==> config.mk <==
export PLATFORM = ihp-sg13g2
export DESIGN_NAME = random_ca_stream
export DESIGN_NICKNAME = d
export VERILOG_FILES = /design/src/rtl/random_ca_stream.sv
export SDC_FILE = /design/constraint.sdc
export NUM_CORES = 1
export LEC_CHECK = 0
export ABC_AREA = 1
export BUFFER_PORTS_ARGS = -buffer_cell sg13g2_buf_2
export CAP_MARGIN = 20
export CORE_ASPECT_RATIO = 0.5
export CORE_UTILIZATION = 40
export CTS_BUF_LIST = sg13g2_buf_4 sg13g2_buf_8
export DETAILED_ROUTE_END_ITERATION = 10
export GPL_TIMING_DRIVEN = 0
export SLEW_MARGIN = 0
export SYNTH_ARGS = -nofsm -noshare
export SYNTH_HDL_FRONTEND = slang
export SYNTH_SLANG_ARGS = --single-unit
==> constraint.sdc <==
create_clock -name clk -period 1.9 [get_ports clk]
set_input_delay 0.095 -clock clk [delete_from_list [all_inputs] [get_ports clk]]
set_output_delay 0.095 -clock clk [all_outputs]
set_load 0.01 [all_outputs]
==> src/rtl/random_ca_stream.sv <==
`default_nettype none
// ============================================================================
// Module   : random_ca_stream
// Purpose  : WIDTH-cell elementary CA (rules 30/60/90/150) with a rotate-XOR
//            whitener, seed handshake, warm-up phase and valid/ready output.
//            Optional fixed-point health check: RANDOM_CA_STREAM_HEALTH_EN
// Revision : 1.0 - initial release
// ============================================================================
module random_ca_stream #(
  parameter int WIDTH  = 8,
  parameter int WARMUP = 16,
  parameter int CNT_W  = 6
) (
  input  logic             clk,
  input  logic             rst,
  input  logic             seed_valid,
  output logic             seed_ready,
  input  logic [WIDTH-1:0] seed,
  output logic             out_valid,
  input  logic             out_ready,
  output logic [WIDTH-1:0] out_data,
  output logic             warming
`ifdef RANDOM_CA_STREAM_HEALTH_EN
  ,
  output logic             health_err
`endif
);

  localparam int WARM_W = (WARMUP > 0) ? $clog2(WARMUP + 1) : 1;

  typedef enum logic [1:0] {
    S_IDLE   = 2'd0,
    S_WARMUP = 2'd1,
    S_RUN    = 2'd2
  } state_t;

  state_t            r_state;
  state_t            w_state_nxt;
  logic [WIDTH-1:0]  r_ca;
  logic [WIDTH-1:0]  r_acc;
  logic [WIDTH-1:0]  r_out_data;
  logic              r_out_valid;
  logic [CNT_W-1:0]  r_cnt;
  logic [WARM_W-1:0] r_warm;
  logic [7:0]        w_rule;
  logic [WIDTH-1:0]  w_next;
  logic [WIDTH-1:0]  w_step_val;
  logic [WIDTH-1:0]  w_acc_nxt;
  logic [CNT_W-1:0]  w_cnt_nxt;
  logic              w_seed_acc;
  logic              w_step;

  // Rule schedule driven by the top two bits of the data-dependent counter
  always_comb begin
    case (r_cnt[CNT_W-1 -: 2])
      2'b00:   w_rule = 8'h1E;
      2'b01:   w_rule = 8'h3C;
      2'b10:   w_rule = 8'h5A;
      default: w_rule = 8'h96;
    endcase
  end

  for (genvar i = 0; i < WIDTH; i++) begin : g_cell
    assign w_next[i] = w_rule[{r_ca[(i + 1) % WIDTH], r_ca[i], r_ca[(i + WIDTH - 1) % WIDTH]}];
  end

`ifdef RANDOM_CA_STREAM_HEALTH_EN
  logic w_fixed;
  logic r_health_err;
  // A fixed point would lock the CA forever; kick it out by flipping cell 0
  assign w_fixed    = (w_next == r_ca);
  assign w_step_val = w_fixed ? {r_ca[WIDTH-1:1], ~r_ca[0]} : w_next;
  assign health_err = r_health_err;
`else
  assign w_step_val = w_next;
`endif

  assign w_acc_nxt = {r_acc[WIDTH-2:0], r_acc[WIDTH-1]} ^ w_step_val;
  assign w_cnt_nxt = r_cnt + CNT_W'(1) + CNT_W'(^w_step_val);

  assign seed_ready = (r_state != S_WARMUP);
  assign warming    = (r_state == S_WARMUP);
  assign out_valid  = r_out_valid;
  assign out_data   = r_out_data;
  assign w_seed_acc = seed_valid && seed_ready;
  assign w_step     = !w_seed_acc &&
                      ((r_state == S_WARMUP) ||
                       ((r_state == S_RUN) && (!r_out_valid || out_ready)));

  always_ff @(posedge clk or posedge rst) begin
    if (rst) r_state <= S_IDLE;
    else     r_state <= w_state_nxt;
  end

  always_comb begin
    w_state_nxt = r_state;
    case (r_state)
      S_WARMUP: if (r_warm <= WARM_W'(1)) w_state_nxt = S_RUN;
      default:  if (w_seed_acc) w_state_nxt = (WARMUP == 0) ? S_RUN : S_WARMUP;
    endcase
  end

  always_ff @(posedge clk or posedge rst) begin
    if (rst) begin
      r_ca        <= WIDTH'(1);
      r_acc       <= '0;
      r_cnt       <= '0;
      r_warm      <= '0;
      r_out_valid <= 1'b0;
      r_out_data  <= '0;
`ifdef RANDOM_CA_STREAM_HEALTH_EN
      r_health_err <= 1'b0;
`endif
    end else begin
`ifdef RANDOM_CA_STREAM_HEALTH_EN
      r_health_err <= 1'b0;
`endif
      if (w_seed_acc) begin
        // All rules map all-zero to all-zero, so a zero seed would stall
        r_ca        <= (seed == '0) ? WIDTH'(1) : seed;
        r_acc       <= '0;
        r_cnt       <= '0;
        r_warm      <= WARM_W'(WARMUP);
        r_out_valid <= 1'b0;
      end else if (w_step) begin
        r_ca  <= w_step_val;
        r_acc <= w_acc_nxt;
        r_cnt <= w_cnt_nxt;
`ifdef RANDOM_CA_STREAM_HEALTH_EN
        r_health_err <= w_fixed;
`endif
        if (r_state == S_WARMUP) begin
          r_warm <= r_warm - WARM_W'(1);
        end else begin
          r_out_data  <= w_acc_nxt;
          r_out_valid <= 1'b1;
        end
      end
    end
  end

endmodule
`default_nettype wire

==> flow_summary.yaml, run 1 <==
global_route:
  grt_max_degree: 9
  grt_overflow: 0
  grt_usage: 0.0565
  grt_pass1_wl_mm: 13.1
  antenna_found_initial: 0
  grt_pass1_vias: 2130
layout:
  fin_area_sq_um: 4920
  n_fill_cell: 640
  antennaDiodeCount: 0
  synthToLayoutAreaGrowth_pct: 14.1
  instances_no_fill: 362
  finalNetCount: 374
  layout-drive-gt1-share: 0.185
worst_setup_path:
  path_max_fanout: 8
  path_delay_family: "simple AND/OR/NAND/NOR gates"
  crit_path_end_kind: "flop"
  crit_chain: "buf_8 > buf_4 > buf_8 > buf_4 > nand2_2 > nand2_2 > nand2_2 > nand2_2 > nand2_2 > xnor2_1 > xnor2_1 > nand2_1 > nand3_1 > nand3_1 > nor2_1 > nand2_1 > nor2b_1"
  crit_top_cell: "nand2_2"
  critPathSlowestCell: "dfrbpq_1"
  crit_type: "flop to flop"
  startpoint_type: "flop"
  rrSetupSlack_ns: 0.13
  crit_buf_inv: 4
  critPathRequiredTime_ns: 1.96
  slowest_delay_ns: 0.19
  cp.arrival_ns: 1.83
route:
  drt_iter0_markers: 179
  avgViaCountPerCell: 5.95
  firstDrtPassIters: 4
  postRouteAntennaNets: 0
  detail_route.wl_per_cell_um: 22.4
  wl_mm: 8.11
  num_vias: 2153
  drc_errors: 0
timing:
  fin_crit_ns: 1.77
  report.final.slew_viol_count: 0
  hold_violations: 0
  min_period_over_period: 0.932
  tightest_slew_ns: 0.266
  slew-limit-headroom: 0.894
  setup_viol: 0
  holdWs_ns: 0.149
  max_freq_mhz: 565
  fin_ws_ns: 0.129
  clock_skew_ns: 0.00191
  drv_fanout: 0
synthesis:
  ys_warn_count: 1
  synth_area_sq_um: 4310
  ys_ff_latch: 38
  synth_cells: 308
  ys_seq_area_frac: 0.431
  synth_cell_type_count: 26
  syn-num-nets: 320
  syn_avg_cell_area_sq_um: 14.0
clock_tree:
  cts.sinks: 38
  holdBufCountCts: 0
  h-tree-depth: 3
  root_buffer: "buf_8"
  clk_pin_slew_ns: 0.03
  insertion_delay_ns: 0.17
  clock_path_buffers: 2
  cts_tree: "done"
  cts_buffers: 9
floorplanning:
  die_area_sq_um: 19700
  nWellTaps: 0
  num_rows: 19
  core_area_sq_um: 10500
  die_y_um: 108
  ios: 23
  die_width_um: 182
  start_util: 0.410
place:
  dp_slack_ns: -0.109
  dpl_cell_area_sq_um: 4630
  hpwl_mm: 6.35
  dpl.cell_count: 346
  io_buffers: 22
  gp_congestion: 0.464
job:
  cap_violations: 0
outcome:
  status: "complete, no violations"
hold_path:
  hold_path.class: "input pin to flop"
[metrics by stage]
stage / TNS [ns] / utilization
after detailed placement: -0.378 / 0.440
after floorplan: 0 / -
after CTS: 0 / 0.462
after global placement: 0 / 0.429
final: 0 / 0.468
after global routing: -0.0163 / 0.468
[Yosys cell counts]
cell | number | area share
nand2b_1 | 1 | 0.0021
a21o_1 | 2 | 0.0059
a21oi_1 | 10 | 0.021
nor3_1 | 2 | 0.0042
buf_8 | 2 | 0.011
nand4_1 | 1 | 0.0025
nor2b_1 | 2 | 0.0042
nand2_2 | 19 | 0.048
dfrbpq_1 | 38 | 0.43
inv_1 | 30 | 0.038
or2_1 | 1 | 0.0021
nor2_1 | 10 | 0.017
nor2_2 | 1 | 0.0025
inv_2 | 1 | 0.0017
buf_2 | 1 | 0.0021
buf_1 | 4 | 0.0067
nand3_1 | 19 | 0.040
o21ai_1 | 21 | 0.044
mux2_1 | 8 | 0.034
xnor2_1 | 15 | 0.050
and3_1 | 2 | 0.0059
buf_16 | 2 | 0.021
nand2_1 | 105 | 0.18
nor4_1 | 2 | 0.0050
nor2b_2 | 1 | 0.0029
a22oi_1 | 8 | 0.020
[state kept, by name, summed over array words and instances (netlist names)]
signal     flops
r_state        2
out_valid      1
r_warm         5
out_data       8
r_ca           8
r_acc          8
r_cnt          6
[per-layer routing]
metal,track usage,vias to the layer above,routed length [um],part of all wire
Metal1,-,1126,-,-
Metal2,0.140,990,4340,0.54
Metal3,0.0910,37,3590,0.44
Metal4,0.00114,0,176,0.022
Metal5,0,-,0,0
[logic make-up (layout without fill, tap and decap cells)]
group / Yosys count / after routing / synth area share
AOI/OAI and AO/OA: 41 / 41 / 0.0912
xor gates and xnor gates: 15 / 15 / 0.0505
buffers and inverters: 40 / 94 / 0.0803
DFF: 38 / 38 / 0.431
muxes: 8 / 8 / 0.0336
and+or+nand+nor: 166 / 166 / 0.313
[layout by cell type (no fill, tap or decap), types with 8 or more instances in the layout]
cell	instances
nand2_1	101
dfrbpq_1	38
inv_1	31
buf_2	25
nand2_2	23
buf_1	21
o21ai_1	21
nand3_1	19
xnor2_1	15
buf_8	11
nor2_1	10
a21oi_1	10
a22oi_1	8
mux2_1	8
[what timing repair did]
action | CTS | global route
setup endpoints to repair | 5 | 13
hold endpoints to repair | 0 | 0
setup buffers | 0 | 5
gates resized for setup | 2 | 9
pin swaps | 0 | 4
[final cells by class]
type	count	area, sq um	share of cell area
clock buffers	9	212	0.0431
multi-input cells	230	2120	0.431
plain buffers	9	176	0.0357
flip-flops and latches	38	1860	0.378
repair buffers	43	370	0.0752
clock inverters	2	10.9	0.00221
inverters	31	172	0.0350
[final timing paths]
kind / start / to / cells past startpoint
max: r_cnt[4] / r_cnt[5] / 17
min: seed[6] / r_ca[6] / 3
max reg2reg: r_cnt[4] / r_cnt[5] / 17
min reg2reg: r_cnt[3] / r_cnt[3] / 2
max in group asynchronous: rst / out_data[4] / 4
min in group asynchronous: rst / r_ca[3] / 3
[worst register-to-register path: stages (launching register included)]
cell and delay [ns]:
dfrbpq_1 0.19, buf_8 0.08, buf_4 0.11, buf_8 0.08
buf_4 0.11, nand2_2 0.07, nand2_2 0.05, nand2_2 0.06
nand2_2 0.04, nand2_2 0.09, xnor2_1 0.13, xnor2_1 0.13
nand2_1 0.08, nand3_1 0.09, nand3_1 0.15, nor2_1 0.08
nand2_1 0.05, nor2b_1 0.07
Power of run 1 is left out: the tool's default activity adds up to more than one toggle a clock period on the data nets, which glitch-free logic cannot reach.
==> run 2, diff against run 1 <==
CTS_BUF_LIST = sg13g2_buf_16   (was sg13g2_buf_4 sg13g2_buf_8)
CTS_CLUSTER_SIZE = 7   (was not set)
==> flow_summary.yaml, run 2 (synthesis gave the netlist of run 1 again) <==
worst_setup_path:
  startpoint_type: "flop"
  critPathRequiredTime_ns: 1.94
  path_max_fanout: 8
  cp.arrival_ns: 1.83
  crit_path_end_kind: "flop"
  crit_type: "flop to flop"
clock_tree:
  clock_path_buffers: 2
  cts.sinks: 38
  root_buffer: "buf_16"
  insertion_delay_ns: 0.16
  cts_buffers: 9
  cts_tree: "done"
  h-tree-depth: 3
  clk_pin_slew_ns: 0.02
timing:
  setup_viol: 0
  holdWs_ns: 0.159
  slew-limit-headroom: 0.898
  report.final.slew_viol_count: 0
  max_freq_mhz: 560
  tightest_slew_ns: 0.256
  fin_crit_ns: 1.79
  clock_skew_ns: 0.00223
  hold_violations: 0
  min_period_over_period: 0.940
  drv_fanout: 0
global_route:
  grt_pass1_vias: 2143
  grt_usage: 0.0569
  antenna_found_initial: 0
  grt_pass1_wl_mm: 13.1
  grt_max_degree: 9
  grt_overflow: 0
route:
  firstDrtPassIters: 4
  wl_mm: 8.10
  avgViaCountPerCell: 5.97
  drt_iter0_markers: 204
  postRouteAntennaNets: 0
  drc_errors: 0
  detail_route.wl_per_cell_um: 22.4
  num_vias: 2155
layout:
  antennaDiodeCount: 0
  finalNetCount: 373
  n_fill_cell: 611
  synthToLayoutAreaGrowth_pct: 18.5
  final_cell_mix: "101 x nand2_1, 38 x dfrbpq_1, 31 x inv_1"
  fin_area_sq_um: 5110
  layout-drive-gt1-share: 0.186
  final_common_cell: "nand2_1"
floorplanning:
  start_util: 0.410
  ios: 23
  die_area_sq_um: 19700
  die_width_um: 182
  die_y_um: 108
  core_area_sq_um: 10500
  num_rows: 19
  nWellTaps: 0
job:
  cap_violations: 0
hold_path:
  hold_path.class: "input pin to flop"
place:
  dpl_cell_area_sq_um: 4630
  gp_congestion: 0.464
  io_buffers: 22
  hpwl_mm: 6.35
outcome:
  status: "complete, no violations"
-- run 2: cell count changes in the layout (fill, tap and decap cells not counted), sizes merged --
| cell | delta |
|---|---|
| buf | -1 |
-- run 2: what timing repair did --
item	CTS	global route
setup buffers	0	4
pin swaps	0	5
endpoints found under the setup margin	5	13
endpoints found under the hold margin	0	0
resized for setup	2	9
hold buffers	0	0
gates cloned	0	0
-- run 2: final timing paths --
check | startpoint | end | slack [ns] | cells after the start
max | r_cnt[4] | r_cnt[5] | 0.11 | 17
min | seed[6] | r_ca[6] | 0.16 | 3
max reg2reg | r_cnt[4] | r_cnt[5] | 0.11 | 17
min reg2reg | r_cnt[3] | r_cnt[3] | 0.29 | 2
max in group asynchronous | rst | out_data[6] | 1.30 | 4
min in group asynchronous | rst | r_ca[3] | 0.33 | 3
-- run 2: per-layer routing --
layer,track usage,wire [um],vias to the layer above
Metal4,0,196,0
Metal1,-,-,1122
Metal2,0.141,4260,981
Metal3,0.0920,3640,52
Metal5,0,0,-
-- run 2: metrics by stage --
step | util | TNS, ns | setup WS (ns) | cells
after floorplan | - | 0 | 0.514 | 308
after global placement | 0.429 | 0 | 0.332 | 330
after detailed placement | 0.440 | -0.378 | -0.109 | 346
after CTS | 0.481 | 0 | 0.0203 | 357
after global routing | 0.486 | -0.0206 | -0.0149 | 361
final | 0.486 | 0 | 0.115 | 361
-- run 2: layout make-up --
class                   instances  area [sq um]  area share
clock buffers                   9           408      0.0798
clock inverters                 2          10.9     0.00213
inverters                      31           172      0.0337
repair buffers                 42           363      0.0710
multi-input cells             230          2120       0.415
plain buffers                   9           176      0.0344
flip-flops and latches         38          1860       0.364
-- run 2: worst max-delay path, cell delays in order (launching register included) --
cell,delay [ns]
dfrbpq_1,0.18
buf_8,0.08
buf_4,0.11
buf_8,0.08
buf_4,0.11
nand2_2,0.06
nand2_2,0.04
nand2_2,0.06
nand2_1,0.05
nand2_2,0.11
xnor2_1,0.13
xnor2_1,0.12
nand2_1,0.08
nand3_1,0.09
nand3_1,0.15
nor2_1,0.08
nand2_1,0.05
nor2b_1,0.07
Power of run 2 is left out for the same reason.
==> run 3, diff against run 2 <==
clock period = 2.05 ns   (was 1.9 ns; I/O delays follow)
==> flow_summary.yaml, run 3 (synthesis gave the netlist of run 1 again) <==
outcome:
  status: "complete, no violations"
layout:
  n_fill_cell: 615
  antennaDiodeCount: 0
  fin_area_sq_um: 5060
  finalNetCount: 370
  final_cell_mix: "105 x nand2_1, 38 x dfrbpq_1, 32 x inv_1"
  synthToLayoutAreaGrowth_pct: 17.3
  final_common_cell: "nand2_1"
  fin_util: 0.481
  layout-drive-gt1-share: 0.168
worst_setup_path:
  rrSetupSlack_ns: 0.17
  path_max_fanout: 8
  crit_type: "flop to flop"
  critPathRequiredTime_ns: 2.08
  crit_chain: "inv_1 > nor4_1 > buf_1 > buf_1 > nor2_1 > buf_2 > buf_1 > nor2_2 > buf_1 > inv_1 > o21ai_1"
  critPathSlowestCell: "buf_1"
  crit_buf_inv: 7
  r2r-start: "r_state[1]"
  cp.arrival_ns: 1.90
  crit_path_end_kind: "flop"
  startpoint_type: "flop"
  path_delay_family: "buffers and inverters"
  slowest_delay_ns: 0.23
  crit_top_cell: "buf_1"
  r2r-end: "r_ca[4]"
  reg2reg_depth: 11
global_route:
  grt_overflow: 0
  grt_pass1_vias: 2143
  antenna_found_initial: 0
  grt_pass1_wl_mm: 13.1
  grt_usage: 0.0569
  grt_max_degree: 9
clock_tree:
  cts.sinks: 38
  h-tree-depth: 3
  holdBufCountCts: 0
  insertion_delay_ns: 0.16
  cts_tree: "done"
  root_buffer: "buf_16"
  cts_buffers: 9
  clock_path_buffers: 2
  clk_pin_slew_ns: 0.02
hold_path:
  hold_path.class: "input pin to flop"
  holdCritStartpoint: "seed[6]"
  holdPathEnd: "r_ca[6]"
  hold_depth: 3
timing:
  setup_viol: 0
  min_period_over_period: 0.916
  fin_crit_ns: 1.88
  drv_fanout: 0
  hold_violations: 0
  clock_skew_ns: 0.00254
  tightest_slew_ns: 0.256
  slew-limit-headroom: 0.898
  rsz0062_at_grt: "no"
  max_freq_mhz: 533
  final.setup.tns_ns: 0
  report.final.slew_viol_count: 0
floorplanning:
  start_util: 0.410
  num_rows: 19
  ios: 23
  die_y_um: 108
  die_width_um: 182
  core_area_sq_um: 10500
  nWellTaps: 0
  die_area_sq_um: 19700
route:
  detail_route.wl_per_cell_um: 22.4
  avgViaCountPerCell: 5.94
  drt_iter0_markers: 190
  num_vias: 2127
  wl_mm: 8.03
  postRouteAntennaNets: 0
  firstDrtPassIters: 4
  drc_errors: 0
place:
  dpl_cell_area_sq_um: 4630
  io_buffers: 22
  gp_congestion: 0.464
  hpwl_mm: 6.35
job:
  cap_violations: 0
==> run 3: cell count changes in the layout (fill, tap and decap cells not counted) <==
cell	change
inv_1	+1
nand2_1	+4
inv_2	-1
nand2_2	-4
buf_4	-2
buf_1	-1
==> run 3: final cells by class <==
class / instances / area, sq um / share of cell area
Clock inverter: 2 / 10.9 / 0.00215
Multi-Input combinational cell: 230 / 2110 / 0.416
Buffer: 9 / 176 / 0.0348
Clock buffer: 9 / 408 / 0.0807
Timing Repair Buffer: 39 / 327 / 0.0645
Sequential cell: 38 / 1860 / 0.368
Inverter: 31 / 171 / 0.0337
==> run 3: worst min-delay path, cell delays in order <==
cell	delay, ns
buf_2	0.06
a22oi_1	0.06
o21ai_1	0.04
==> run 3: worst max-delay path by stage <==
stage	from	endpoint	slack, ns	cells past startpoint
after global routing	r_cnt[4]	r_cnt[5]	0.003	18
after detailed placement	r_cnt[4]	r_cnt[5]	0.04	19
after floorplan	r_cnt[5]	r_cnt[5]	0.66	15
final	r_state[1]	r_ca[4]	0.17	11
after CTS	r_cnt[4]	r_cnt[5]	0.03	19
after global placement	r_ca[5]	r_cnt[5]	0.48	17
==> run 3: routing by layer <==
metal   routed length [um]  part of all wire  vias up  track usage
Metal5                   0                 0        -            0
Metal1                   -                 -     1116            -
Metal2                4180              0.52      971        0.141
Metal3                3670              0.46       40       0.0920
Metal4                 180             0.022        0            0
==> run 3: what timing repair did <==
action	in CTS	in global routing
resized for setup	0	2
setup buffers	0	1
endpoints found under the setup margin	0	6
==> run 3: metrics by stage <==
step           worst slack (ns)  hold slack [ns]  std cells
5_1_grt                 0.00298            0.164        358
6_report                  0.172            0.167        358
3_3_place_gp              0.482            0.276        330
3_5_place_dp             0.0407            0.284        346
2_1_floorplan             0.664            0.244        308
4_1_cts                  0.0295            0.154        357
Power of run 3 is left out for the same reason.
